--- src/rtl/imem_pkg.sv ---
// rtl/imem_pkg.sv - shared types and sizing for imem_responder; IMEM_PREFETCH_EN selects the two-entry prefetching build
package imem_pkg;

    // Tags are stored at this width; the responder's ADDR_W must not exceed it.
    localparam int IMEM_TAG_W = 30;

`ifdef IMEM_PREFETCH_EN
    localparam int IMEM_ENTRIES = 2;
`else
    localparam int IMEM_ENTRIES = 1;
`endif

    localparam int IMEM_IDX_W = 1;

    typedef enum logic {
        IDLE,
        BUSY
    } imem_state_t;

    typedef struct packed {
        logic                  valid;
        logic [IMEM_TAG_W-1:0] tag;
        logic [31:0]           word;
    } imem_entry_t;

endpackage

--- src/rtl/imem_entry_buf.sv ---
// rtl/imem_entry_buf.sv - tagged instruction word buffer: tag compare, hit index, victim select, write port
// IMEM_PREFETCH_EN adds a second compare port used to look for the next sequential tag.
module imem_entry_buf
    import imem_pkg::*;
#(
    parameter int ADDR_W = IMEM_TAG_W
) (
    input  logic                  cpu_clk,
    input  logic                  cpu_rst,
    input  logic [ADDR_W-1:0]     lookup_addr,
    output logic                  lookup_hit,
    output logic [IMEM_IDX_W-1:0] lookup_idx,
    output logic [31:0]           lookup_word,
`ifdef IMEM_PREFETCH_EN
    input  logic [ADDR_W-1:0]     probe_addr,
    output logic                  probe_hit,
`endif
    output logic [IMEM_IDX_W-1:0] victim_idx,
    input  logic                  touch_en,
    input  logic [IMEM_IDX_W-1:0] touch_idx,
    input  logic                  wr_en,
    input  logic [IMEM_IDX_W-1:0] wr_idx,
    input  logic [ADDR_W-1:0]     wr_tag,
    input  logic [31:0]           wr_word
);

    imem_entry_t           entries [IMEM_ENTRIES];
    logic [IMEM_IDX_W-1:0] mru_idx;

    always_comb begin
        lookup_hit  = 1'b0;
        lookup_idx  = '0;
        lookup_word = '0;
        for (int i = 0; i < IMEM_ENTRIES; i++) begin
            if (entries[i].valid && (entries[i].tag == IMEM_TAG_W'(lookup_addr))) begin
                lookup_hit  = 1'b1;
                lookup_idx  = IMEM_IDX_W'(i);
                lookup_word = entries[i].word;
            end
        end
    end

`ifdef IMEM_PREFETCH_EN
    always_comb begin
        probe_hit = 1'b0;
        for (int i = 0; i < IMEM_ENTRIES; i++) begin
            if (entries[i].valid && (entries[i].tag == IMEM_TAG_W'(probe_addr))) begin
                probe_hit = 1'b1;
            end
        end
    end
`endif

    // Lowest invalid entry wins; with every entry valid, replace the one not most recently hit.
    always_comb begin
        victim_idx = (IMEM_ENTRIES > 1) ? IMEM_IDX_W'(~mru_idx) : '0;
        for (int i = IMEM_ENTRIES - 1; i >= 0; i--) begin
            if (!entries[i].valid) begin
                victim_idx = IMEM_IDX_W'(i);
            end
        end
    end

    always_ff @(posedge cpu_clk) begin
        if (cpu_rst) begin
            for (int i = 0; i < IMEM_ENTRIES; i++) begin
                entries[i] <= '0;
            end
            mru_idx <= '0;
        end else begin
            if (wr_en) begin
                entries[wr_idx] <= '{valid: 1'b1, tag: IMEM_TAG_W'(wr_tag), word: wr_word};
            end
            if (touch_en) begin
                mru_idx <= touch_idx;
            end
        end
    end

endmodule

--- src/rtl/imem_responder.sv ---
// rtl/imem_responder.sv - fetch-side instruction word responder backed by a variable-latency memory port
// IMEM_PREFETCH_EN enables a speculative fill of the next sequential word after each response.
module imem_responder
    import imem_pkg::*;
#(
    parameter int ADDR_W = 30
) (
    input  logic              cpu_clk,
    input  logic              cpu_rst,
    input  logic              ins_req,
    input  logic [ADDR_W-1:0] addr,
    output logic              ins_res,
    output logic [31:0]       data,
    output logic              mem_req,
    output logic [ADDR_W-1:0] mem_addr,
    input  logic              mem_ack,
    input  logic [31:0]       mem_rdata
);

    imem_state_t           state_q, state_d;
    logic [ADDR_W-1:0]     fill_tag_q, fill_tag_d;
    logic [IMEM_IDX_W-1:0] fill_idx_q, fill_idx_d;

    logic                  lookup_hit;
    logic [IMEM_IDX_W-1:0] lookup_idx;
    logic [31:0]           lookup_word;
    logic [IMEM_IDX_W-1:0] victim_idx;

    logic live_req;
    logic hit;
    logic miss;
    logic fill_done;

    // The cycle carrying a response never starts a new lookup, so fetch can advance addr without a duplicate.
    assign live_req  = ins_req && !ins_res;
    assign hit       = live_req && lookup_hit;
    assign miss      = live_req && !lookup_hit;
    assign fill_done = (state_q == BUSY) && mem_ack;

    assign mem_req  = (state_q == BUSY);
    assign mem_addr = fill_tag_q;

`ifdef IMEM_PREFETCH_EN
    logic [ADDR_W-1:0]     resp_tag_q;
    logic [IMEM_IDX_W-1:0] resp_idx_q;
    logic [ADDR_W-1:0]     pf_tag;
    logic                  pf_hit;
    logic                  pf_go;

    assign pf_tag = resp_tag_q + ADDR_W'(1);
    // A response cycle can never carry a live request, so no demand miss competes here.
    assign pf_go  = ins_res && !pf_hit;

    always_ff @(posedge cpu_clk) begin
        if (cpu_rst) begin
            resp_tag_q <= '0;
            resp_idx_q <= '0;
        end else if (hit) begin
            resp_tag_q <= addr;
            resp_idx_q <= lookup_idx;
        end
    end
`endif

    imem_entry_buf #(
        .ADDR_W (ADDR_W)
    ) u_entry_buf (
        .cpu_clk     (cpu_clk),
        .cpu_rst     (cpu_rst),
        .lookup_addr (addr),
        .lookup_hit  (lookup_hit),
        .lookup_idx  (lookup_idx),
        .lookup_word (lookup_word),
`ifdef IMEM_PREFETCH_EN
        .probe_addr  (pf_tag),
        .probe_hit   (pf_hit),
`endif
        .victim_idx  (victim_idx),
        .touch_en    (hit),
        .touch_idx   (lookup_idx),
        .wr_en       (fill_done),
        .wr_idx      (fill_idx_q),
        .wr_tag      (fill_tag_q),
        .wr_word     (mem_rdata)
    );

    always_comb begin
        state_d    = state_q;
        fill_tag_d = fill_tag_q;
        fill_idx_d = fill_idx_q;
        case (state_q)
            IDLE: begin
                if (miss) begin
                    state_d    = BUSY;
                    fill_tag_d = addr;
                    fill_idx_d = victim_idx;
                end
`ifdef IMEM_PREFETCH_EN
                else if (pf_go) begin
                    state_d    = BUSY;
                    fill_tag_d = pf_tag;
                    fill_idx_d = resp_idx_q ^ 1'b1;
                end
`endif
            end
            BUSY: begin
                // Fills always run to completion; a waiting miss is re-evaluated once back in IDLE.
                if (mem_ack) begin
                    state_d = IDLE;
                end
            end
            default: state_d = IDLE;
        endcase
    end

    always_ff @(posedge cpu_clk) begin
        if (cpu_rst) begin
            state_q    <= IDLE;
            fill_tag_q <= '0;
            fill_idx_q <= '0;
            ins_res    <= 1'b0;
            data       <= '0;
        end else begin
            state_q    <= state_d;
            fill_tag_q <= fill_tag_d;
            fill_idx_q <= fill_idx_d;
            ins_res    <= hit;
            if (hit) begin
                data <= lookup_word;
            end
        end
    end

endmodule
--- config.mk ---
export PLATFORM = ihp-sg13g2
export DESIGN_NAME = imem_responder
export DESIGN_NICKNAME = d
export VERILOG_FILES = /design/src/rtl/imem_pkg.sv /design/src/rtl/imem_entry_buf.sv /design/src/rtl/imem_responder.sv
export SDC_FILE = /design/constraint.sdc
export NUM_CORES = 1
export LEC_CHECK = 0
export ABC_AREA = 1
export ABC_CLOCK_PERIOD_IN_PS = 2200
export BUFFER_PORTS_ARGS = -buffer_cell sg13g2_buf_2
export CAP_MARGIN = 10
export CELL_PAD_IN_SITES_DETAIL_PLACEMENT = 1
export CELL_PAD_IN_SITES_GLOBAL_PLACEMENT = 2
export CORE_UTILIZATION = 35
export DETAILED_ROUTE_END_ITERATION = 7
export GPL_ROUTABILITY_DRIVEN = 0
export HOLD_SLACK_MARGIN = 0.12
export PLACE_DENSITY = 0.84
export SLEW_MARGIN = 20
export SYNTH_ARGS = -nofsm -noshare
export SYNTH_HDL_FRONTEND = slang
export SYNTH_HIERARCHICAL = 1
export SYNTH_SLANG_ARGS = --single-unit
export TNS_END_PERCENT = 10
--- constraint.sdc ---
create_clock -name cpu_clk -period 2.2 [get_ports cpu_clk]
set_input_delay 0.11 -clock cpu_clk [delete_from_list [all_inputs] [get_ports cpu_clk]]
set_output_delay 0.11 -clock cpu_clk [all_outputs]
set_load 0.02 [all_outputs]
---- Word-level counts from Yosys, hierarchy flattened ----
Memories as Yosys holds them, arrays and structs flattened.
Cells that the tools add are included.
Widths: inputs -> output; s select.
cells by class
  equality and inequality tests ........... 1
  bitwise operators ....................... 1
  reduce and logical (&&, ||, !) cells .... 9
  muxes and demuxes ....................... 12
operator list
  kind               number
  $mux 63            1
  $reduce_or 63->1   1
  $mux 32            1
  $eq 30x30->1       1
  $mux 1             9
  $logic_and 1x1->1  5
  $logic_not 1->1    2
  $pmux 1 s2         1
  $reduce_and 2->1   1
  $not 1->1          1
storage, ports and cells
  memories kept ........................... 1
  flip-flop bits (word level) ............. 64
  bits in writable memories ............... 63
  output and inout port bits .............. 64
  bits of input ports ..................... 66
memories
  name                 words  bits a word  rd ports  clocked after Yosys merged registers in  write ports  RTL line              text
  u_entry_buf.entries  1      63           1         0                                        1            imem_entry_buf.sv:27  imem_entry_t entries [IMEM_ENTRIES];

---- Logic depth before layout (Yosys ltp) ----
Gate-level depths: netlist of run 1.
An unclocked memory read counts as a cell.
  depth in word-level cells ............... 8
  depth in mapped cells ................... 16

---- Cells and area by module ----
Netlist of run 1, hierarchy kept.
by module, submodules not included
  module          area each (um^2)  cells each  instances
  imem_entry_buf  6499.2            466         1
  imem_responder  5820.6            417         1

---- Least setup slack after synthesis of run 1 ----
No wires, ideal clock.
  path kind ............................... reg2reg
  start ................................... memory u_entry_buf/entries[0][37] (netlist name)
  end ..................................... register data[10] (read register of u_entry_buf.entries)
  stages on the path, launching flop included .. 17
  data required time ...................... 2.079 ns
  path buffers ............................ 4
  library setup time ...................... 0.121 ns
  arrival time ............................ 1.246 ns
  setup slack ............................. 0.833 ns
  path through ............................ dfrbpq_1 -> inv_2 -> nand2_2 -> nand2_2 -> nor2_2 -> nand2_1 -> nor2_2 -> nand2_2 -> buf_8 -> nor2_2 -> nand3_1 -> buf_1 -> buf_4 -> buf_2 -> nand2_1 -> nand2_1 -> nor2_1
on the way
  word-level cells in the longest chain between the ends .. 5
  elaborated cells on any way between the ends .. 6
  classes of those cells .................. eq/ne (1); mux (2); reduce/logical (2); memory (1)
ends and longest elaborated chain
  item                RTL line              text
  start: declaration  imem_entry_buf.sv:27
  $mem_v2 1x63        -
  $eq 30x30->1        imem_entry_buf.sv:35  if (entries[i].valid && (entries[i].tag == IMEM_TAG_W'(lookup_addr))) begin
  $logic_and 1x1->1   imem_entry_buf.sv:35
  $mux 1              imem_entry_buf.sv:35
  net lookup_hit      imem_responder.sv:24  logic lookup_hit;
  $logic_and 1x1->1   imem_responder.sv:36  assign hit = live_req && lookup_hit;
  end: declaration    imem_responder.sv:13  output logic [31:0] data,
The timed path passes the listed nets, and every way through them passes these cells.
A chain may end at the register's enable or synchronous reset.

---- Final worst setup path of run 1 ----
  start ................................... memory u_entry_buf/entries[0][40] (netlist name)
  end ..................................... register state_q (netlist: mem_req)
on the way
  word-level cells in the longest chain between the ends .. 8
ends and longest elaborated chain
  item                    RTL line               text
  $mem_v2 1x63            -
  $eq 30x30->1            imem_entry_buf.sv:35
  $logic_and 1x1->1       imem_entry_buf.sv:35
  $mux 1                  imem_entry_buf.sv:35
  net lookup_hit          imem_responder.sv:24
  $logic_not 1->1         imem_responder.sv:37   assign miss = live_req && !lookup_hit;
  $logic_and 1x1->1       imem_responder.sv:37
  $mux 1                  imem_responder.sv:93   if (miss) begin
  $pmux 1 s2              imem_responder.sv:91   case (state_q)
  end signal: assignment  imem_responder.sv:124  state_q <= state_d;
  end: declaration        imem_responder.sv:20   imem_state_t state_q, state_d;
The timed path passes the listed nets, and every way through them passes these cells.

==> impl_results.md, run 1 <==
- Status: complete, but fails checks
- Failing checks: fanout limit
- FF-to-FF path depth: 13
- Maximum clock insertion buffer count: 3
- Row cnt: approximately 50
- Synth Cell Area: 12200 um2
- Multi-input logic area: 4510 um2
- Top Usage Layer GRT: Metal2
- Crit path arrival time: 2160 ps
- Remaining DRCs: 0
- Final Hold Violating Endpoints: 0
- Vias in the first global route: 6427
- Flop-to-flop setup slack: 290 ps
- Mean post-synth cell area: 14.0 um2
- Gr ovfl total: 0
- Rel. slew slack: 0.900
- CTS Buf Count: 49
- Num Clock Sinks: 127
- F_max: 0.524 GHz
- Worst EP required: 2450 ps
- Initial cell density of the core: 0.354
- Final net count: approximately 1300
- Leakage dissipation: between 1000 and 1500 nW
- CP Class: reg -> reg
- Starting DRT DRC Count: 215
- Sum Neg Setup Slack: 0 ps
- CP endpoint kind: flop
- Routed len/inst: approximately 22 um
- Die H: 222 um
- Fin. max-slew vios: 0
- Ant diodes: 0
- Commonest non-fill, non-tap cells in the layout: nand2_1, inv_1, buf_2
- Total Wirelength: 27500 um
- Share of layout cells above drive strength 1: 0.203
- Max-fanout violation count: 1
- Die ar.: 49200 um2
- Post-CTS Setup Repair Bufs: 0
- Fillers: around 2500
- DP Area: 14300 um2
- Pre-Repair DR Iteration Count: 4
- TritonCTS clock tree: done
- Die width: 222 um
- Via/cell ratio: around 4.7
- Ports: 130
- Synth Instances: 873
- Worst R2R End: mem_req
- GR Util Metal3: 0.118
- Antenna violations before repair: 0
- Htree depth: 5
- Final ANT Viol Nets: 0
- GRT Overall Usage: 0.0774
- Power density over cell area: about 400 nW/um2
- MaxCap Viol Count: 0
- Worst-margin pin slew: 250 ps
- Metal4 usage: 0
- Root buf cell: buf_8
- First-pass GRT wire length: around 43000 um
- Detailed-route via count: 5877
- Final instance area: 16900 um2
- Commonest non-fill, non-tap cell in the layout: nand2_1
- Crit share post-route: 0.867
- Worst Skew: 5.31 ps
- Crit Path Max Fanout: 8
- GR Layer Usage Metal2: 0.200
- Storage cell area: 6220 um2
- Worst R2R Start: u_entry_buf/entries[0][40]
- Worst-path clk slew: about 20 ps
- I/O Buffers: 129
- Hold WC Path Type: reg -> reg
- Setup repair after global routing missed its margin: no
- Placed wire-length estimate: 21000 um
- Pwr Total: 6.73 mW
- Minimum clock period: approximately 1900 ps
- Clock Latency Late Sink: around 370 ps
- Syn-to-layout area delta: 38.4%
- Setup crit start kind: flop
- Taps Inserted: 0
- Utilization after layout: 0.490
- Worst Setup SP: u_entry_buf/entries[0][40]
- Largest net degree at the start of global routing: 17
- Core Footprint: ~34000 um2
- Worst Setup EP: mem_req
- Max VDD drop: 6.10 mV
- Warnings from Yosys: 4
- Final setup violation count: 0
## area by class of cell
cell class / count / share of cell area
tie cells: 127 / 0.0546
repair buffers: 256 / 0.160
multi-input cells: 516 / 0.267
clock buffers: 49 / 0.0891
inverters: 185 / 0.0609
clock inverters: 1 / 0.000322
flip-flops and latches: 127 / 0.368
## critical path, cell delays in order, from the launching register on
cell and delay [ps]:
dfrbpq_1 200, inv_1 40, nand2_1 50, o21ai_1 60
nor2_1 80, nand2_1 80, nor2_2 60, nand2_2 200
nor2_2 110, nor2_2 120, nand2_2 140, buf_1 170
a21oi_1 90, dlygate4sd3_1 390
## flip-flops by register name, indices dropped and copies added, names as in the netlist
name                 cells
u_entry_buf/entries     63
data                    32
mem_addr                30
mem_req                  1
ins_res                  1
## how the worst min path moves through the flow
stage / slack (ps) / depth (start not counted) / endpoint / from
global placement: 280 / 2 / u_entry_buf/entries[0][19] / u_entry_buf/entries[0][19]
finish: 290 / 2 / u_entry_buf/entries[0][24] / u_entry_buf/entries[0][24]
global route: 260 / 4 / u_entry_buf/entries[0][6] / mem_rdata[6]
detailed placement: 280 / 2 / u_entry_buf/entries[0][6] / u_entry_buf/entries[0][6]
floorplan: 160 / 1 / mem_req / cpu_rst
CTS: 270 / 3 / ins_res / cpu_rst
## metrics by stage
| stage | cells | setup WS, ps | hold slack [ps] |
|---|---|---|---|
| detailed placement | 1145 | 352 | 281 |
| finish | 1261 | 292 | 286 |
| global route | 1261 | 48.8 | 264 |
| floorplan | 998 | 833 | 163 |
| global placement | 1145 | 413 | 278 |
| CTS | 1261 | 216 | 266 |
## layer usage
metal	vias to the layer above	wire length [um]
Metal5	-	0
Metal1	3329	-
Metal4	0	155
Metal2	2510	15900
Metal3	38	11500
## where the power goes
group | switching [mW] | internal [mW]
clock network | 0.873 | 2.15
logic | 0.231 | 0.215
registers | 0.0342 | 3.22
total | 1.14 | 5.59
## what timing repair did
item / 4_1_cts / 5_1_grt
endpoints found under the setup margin: 0 / 0
resized for setup: 0 / 0
hold endpoints to repair: 69 / 0
hold buffers: 66 / 0
(Power assumes the default switching activity.)
==> run 2: changes to the inputs <==
MAX_ROUTING_LAYER = Metal4   (was not set)
==> impl_results.md, run 2 (synthesized netlist as in run 1, its figures left out) <==
- Worst-margin pin slew: 254 ps (+4.03 ps)
- Htree depth: 5 (unchanged)
- Row cnt: 49 (unchanged)
- Utilization after layout: 0.490 (unchanged)
- Worst Skew: 5.27 ps (-0.0392 ps)
- Antenna violations before repair: 0 (unchanged)
- Vias in the first global route: 6485 (+0.90%)
- Fillers: 2450 (unchanged)
- CTS Buf Count: 49 (unchanged)
- Final setup violation count: 0 (unchanged)
- Worst EP required: 2450 ps (about the same)
- Remaining DRCs: 0 (unchanged)
- FF-to-FF path depth: 13 (unchanged)
- Ant diodes: 0 (unchanged)
- Crit share post-route: 0.877 (+0.00982)
- Max VDD drop: 6.10 mV (about the same)
- Clock Latency Late Sink: 370 ps (about the same)
- Crit-path cells: inv_1, nand2_1, o21ai_1, nor2_1, nand2_1, nor2_2, nand2_2, nor2_2, nor2_2, nand2_2, buf_1, a21oi_1, dlygate4sd3_1
- Metal2 wire length: 15800 um (-0.26%)
- Gr ovfl total: 0 (unchanged)
- CP Class: reg -> reg
- Routed len/inst: 21.8 um (about the same)
- Rel. slew slack: 0.899 (-0.00161)
- Placed Cells: 1145 (unchanged)
- Leakage dissipation: 1090 nW (unchanged)
- Power density over cell area: 399 nW/um2 (about the same)
- F_max: 0.518 GHz (-1.1%)
- Share of layout cells above drive strength 1: 0.203 (unchanged)
- TritonCTS clock tree: done
- Worst Setup EP: mem_req
- Critical-path top delay cell: dlygate4sd3_1
- Post-CTS Resized: 0 (unchanged)
- Die ar.: 49200 um2 (unchanged)
- First-pass GRT wire length: 43500 um (+0.30%)
- Worst-path clk slew: 20 ps (about the same)
- Worst Setup SP: u_entry_buf/entries[0][40]
- Placed wire-length estimate: 21000 um (unchanged)
- Via/cell ratio: 4.64 (-0.43%)
- Setup crit start kind: flop
- Die width: 222 um (unchanged)
- Flop-to-flop setup slack: 270 ps (-20 ps)
- Crit path arrival time: 2180 ps (+20 ps)
- Minimum clock period: 1930 ps (+21.6 ps)
- Hold WC Path Type: reg -> reg
- Worst R2R Start: u_entry_buf/entries[0][40]
- Largest net degree at the start of global routing: 17 (unchanged)
- GRT Overall Usage: 0.107 (+0.0295)
- Routed wl Metal3: 11500 um (about the same)
- Status: complete, but fails checks
- Most used cell, CP: nor2_2
- Final Hold Violating Endpoints: 0 (unchanged)
- Max stage delay on crit path: 390 ps (about the same)
- MaxCap Viol Count: 0 (unchanged)
- Commonest non-fill, non-tap cell in the layout: nand2_1
- Pre-Repair DR Iteration Count: 4 (unchanged)
- Crit Path Max Fanout: 8 (unchanged)
- Starting DRT DRC Count: 202 (-6.0%)
- Commonest non-fill, non-tap cells in the layout: nand2_1, inv_1, buf_2
- CP bufs+invs: 3 (unchanged)
- Post-route insts no fill: 1261 (unchanged)
- Taps Inserted: 0 (unchanged)
- Sum Neg Setup Slack: 0 ps (unchanged)
- Maximum clock insertion buffer count: 3 (unchanged)
- Die H: 222 um (unchanged)
- Final ANT Viol Nets: 0 (unchanged)
- Failing checks: fanout limit
- Final net count: 1328 (unchanged)
- Syn-to-layout area delta: 38.4% (unchanged)
- Root buf cell: buf_8
- Max-fanout violation count: 1 (unchanged)
- Core Footprint: 34500 um2 (unchanged)
- Initial cell density of the core: 0.354 (unchanged)
- Delay-heaviest family, CP: simple AND/OR/NAND/NOR gates
- Ports: 130 (unchanged)
- Fin. max-slew vios: 0 (unchanged)
- Total Wirelength: 27500 um (about the same)
- CP endpoint kind: flop
- Worst R2R End: mem_req
- Num Clock Sinks: 127 (unchanged)
- Detailed-route via count: 5852 (-0.43%)
- I/O Buffers: 129 (unchanged)
- Metal4 WL: 181 um (+17%)
- Biggest register: u_entry_buf/entries
- Critical path depth: 13 (unchanged)
- Setup repair after global routing missed its margin: no
- Max reg flops: 63 (unchanged)
## run 2: cell counts in the layout (fill, tap and decap cells not counted)
Identical to the previous run, type by type.
## run 2: how the worst min path moves through the flow
stage / start / to / slack [ps] / depth (start not counted)
after floorplan: cpu_rst / mem_req / 160 / 1
after global placement: u_entry_buf/entries[0][19] / u_entry_buf/entries[0][19] / 280 / 2
after detailed placement: u_entry_buf/entries[0][6] / u_entry_buf/entries[0][6] / 280 / 2
after CTS: cpu_rst / ins_res / 270 / 3
after global routing: mem_rdata[6] / u_entry_buf/entries[0][6] / 260 / 4
final: u_entry_buf/entries[0][24] / u_entry_buf/entries[0][24] / 290 / 2
## run 2: through the flow
| step | setup slack [ps] | hold WS (ps) | area (um2) | power, mW |
|---|---|---|---|---|
| 6_report | 271 | 287 | 16900 | 6.73 |
| 4_1_cts | 216 | 266 | 16900 | 6.78 |
| 3_5_place_dp | 352 | 281 | 14300 | 3.66 |
| 2_1_floorplan | 833 | 163 | 13100 | 3.50 |
| 5_1_grt | 51.5 | 263 | 16900 | 6.95 |
| 3_3_place_gp | 413 | 278 | 14300 | 3.65 |
## run 2: worst min-delay path: cells and delay by family, from the launching register on
kind            cells  cell delay (ps)
simple gates        1               40
flops               1              170
compound gates      1               40
## run 2: report_power, final
part	internal [mW]	switching, mW
Clock	2.15	0.872
Combinational	0.215	0.231
Sequential	3.22	0.0344
Total	5.59	1.14
## run 2: final cells by class
cell class | count | area (um2) | area share
inverters | 185 | 1030 | 0.0609
clock buffers | 49 | 1500 | 0.0891
clock inverters | 1 | 5.44 | 0.000322
repair buffers | 256 | 2700 | 0.160
flip-flops and latches | 127 | 6220 | 0.368
tie cells | 127 | 922 | 0.0546
multi-input cells | 516 | 4510 | 0.267
## run 2: what timing repair did
action / 4_1_cts / 5_1_grt
setup buffers: 0 / 0
hold buffers: 66 / 0
endpoints found under the hold margin: 69 / 0
## run 2: per-layer routing
metal	part of all wire	up-vias	GRT usage
Metal5	0	-	-
Metal4	0.0066	0	0
Metal3	0.42	33	0.118
Metal2	0.58	2493	0.200
Metal1	-	3326	-
==> run 3: changes to the inputs <==
CORE_UTILIZATION = 38   (was 35)
PLACE_DENSITY = 0.9   (was 0.84)
==> impl_results.md, run 3 (synthesized netlist as in run 1, its figures left out) <==
- Status: complete, but fails checks
- Failing checks: fanout limit
- Minimum clock period: 1900 ps (-28.8 ps)
- Die H: 214 um (-3.4%)
- TritonCTS clock tree: done
- Post-CTS Setup Repair Bufs: 0 (unchanged)
- Power density over cell area: 398 nW/um2 (-0.14%)
- Final net count: 1329 (+0.075%)
- Dpl ws: 433 ps (+81.8 ps)
- Core Footprint: 31700 um2 (-8.0%)
- Biggest register: u_entry_buf/entries
- Remaining DRCs: 0 (unchanged)
- Worst Skew: 8.89 ps (+3.62 ps)
- Worst-margin pin slew: 299 ps (+45.3 ps)
- Worst-path clk slew: 30 ps (about the same)
- GR Util Metal3: 0.126 (+0.00831)
- Post-CTS Resized: 0 (unchanged)
- PnR worst setup slack: 299 ps (+28.8 ps)
- Syn-to-layout area delta: 38.5%
- Crit path arrival time: 2150 ps (-30 ps)
- CP bufs+invs: 3 (unchanged)
- Detailed-route via count: 5976 (+2.1%)
- Pwr Total: 6.73 mW (about the same)
- Max stage delay on crit path: 390 ps (about the same)
- CP endpoint kind: flop
- CP Class: reg -> reg
- CTS Buf Count: 49 (unchanged)
- Ports: 130 (unchanged)
- Crit-path cells: nand2b_1, nand2_1, nor2_1, nand2_1, nor2_2, nand2_2, nor2_2, nor2_2, nand2_2, buf_4, buf_1, a21oi_1, dlygate4sd3_1
- Total Wirelength: 28000 um (+1.7%)
- Final hold slack: 144 ps (-143 ps)
- Row cnt: 47 (-4.1%)
- First-pass GRT wire length: 44400 um (+2.0%)
- Vias in the first global route: 6653 (+2.6%)
- Htree depth: 5 (unchanged)
- Final ANT Viol Nets: 0 (unchanged)
- Metal4 usage: 0.00164 (+0.00164)
- Final instance area: 16900 um2 (+0.11%)
- F_max: 0.526 GHz (+1.5%)
- Final setup violation count: 0 (unchanged)
- Rel. slew slack: 0.881 (-0.0181)
- Post-route insts no fill: 1262 (+0.079%)
- DP Area: 14300 um2 (+0.24%)
- Crit share post-route: 0.864 (-0.0131)
- Maximum clock insertion buffer count: 3 (unchanged)
- Ant diodes: 0 (unchanged)
- Die width: 214 um (-3.4%)
- Most used cell, CP: nor2_2
- Delay-heaviest family, CP: simple AND/OR/NAND/NOR gates
- Taps Inserted: 0 (unchanged)
- Pre-Repair DR Iteration Count: 4 (unchanged)
- Clock Latency Late Sink: 370 ps (about the same)
- Gr ovfl total: 0 (unchanged)
- Die ar.: 45900 um2 (-6.7%)
- Via/cell ratio: 4.74 (+2.0%)
- Num Clock Sinks: 127 (unchanged)
- Largest net degree at the start of global routing: 17 (unchanged)
- Routed len/inst: 22.2 um (+1.7%)
- Critical-path top delay cell: dlygate4sd3_1
- Sum Neg Setup Slack: 0 ps (unchanged)
- Flop-to-flop setup slack: 300 ps (+30 ps)
- Initial cell density of the core: 0.385 (+0.0309)
- Max VDD drop: 30.0 mV (+390%)
- Worst EP required: 2450 ps (about the same)
- MaxCap Viol Count: 0 (unchanged)
- Placed wire-length estimate: 20800 um (-0.70%)
- Placed Cells: 1147 (+0.17%)
- Starting DRT DRC Count: 200 (-0.99%)
- Crit Path Max Fanout: 7 (-1)
- Hold WC Path Type: in -> reg
- Root buf cell: buf_8
- Setup repair after global routing missed its margin: no
- Max reg flops: 63 (unchanged)
- GR Layer Usage Metal2: 0.220 (+0.0198)
- Antenna violations before repair: 0 (unchanged)
- Final Hold Violating Endpoints: 0 (unchanged)
- Setup crit start kind: flop
- Fin. max-slew vios: 0 (unchanged)
- I/O Buffers: 129 (unchanged)
- Commonest non-fill, non-tap cells in the layout: nand2_1, inv_1, buf_2
- Top Usage Layer GRT: Metal2
- GRT Overall Usage: 0.117 (+0.00980)
- Share of layout cells above drive strength 1: 0.204 (+0.00142)
- Utilization after layout: 0.533 (+0.0434)
- Commonest non-fill, non-tap cell in the layout: nand2_1
- Max-fanout violation count: 1 (unchanged)
- Leakage dissipation: 909 nW (-17%)
run 3: cell count changes in the layout (fill, tap and decap cells not counted):
| cell | delta |
|---|---|
| buf_4 | +3 |
| buf_2 | -1 |
| dlygate4sd3_1 | -1 |
run 3: routing by layer:
metal / routed length [um] / part of all wire
Metal5: 0 / 0
Metal2: 16500 / 0.59
Metal3: 11300 / 0.40
Metal4: 268 / 0.0096
run 3: final timing paths:
check	start	end	cells after the start
setup reg to reg	u_entry_buf/entries[0][57]	mem_req	13
hold reg to reg	u_entry_buf/entries[0][14]	u_entry_buf/entries[0][14]	2
hold / removal	mem_ack	u_entry_buf/entries[0][55]	6
setup / recovery	u_entry_buf/entries[0][57]	mem_req	13
run 3: worst reg2reg max path, stage by stage (launching register included):
cell	delay [ps]
dfrbpq_1	190
nand2b_1	80
nand2_1	100
nor2_1	80
nand2_1	80
nor2_2	70
nand2_2	150
nor2_2	110
nor2_2	110
nand2_2	100
buf_4	140
buf_1	120
a21oi_1	70
dlygate4sd3_1	390
run 3: what timing repair did:
action	4_1_cts	5_1_grt
hold buffers	65	0
hold endpoints to repair	70	0
setup endpoints to repair	0	0
run 3: area by class of cell:
class	count	area (um2)
inverter	185	1030
fill	2241	14800
multi-input combinational	516	4510
clock buffer	49	1500
sequential	127	6220
timing repair buffer	257	2720
clock inverter	1	5.44
tie	127	922
run 3: where the power goes:
part	switching (mW)	internal, mW
combinational	0.235	0.214
sequential	0.0358	3.22
clock	0.865	2.15
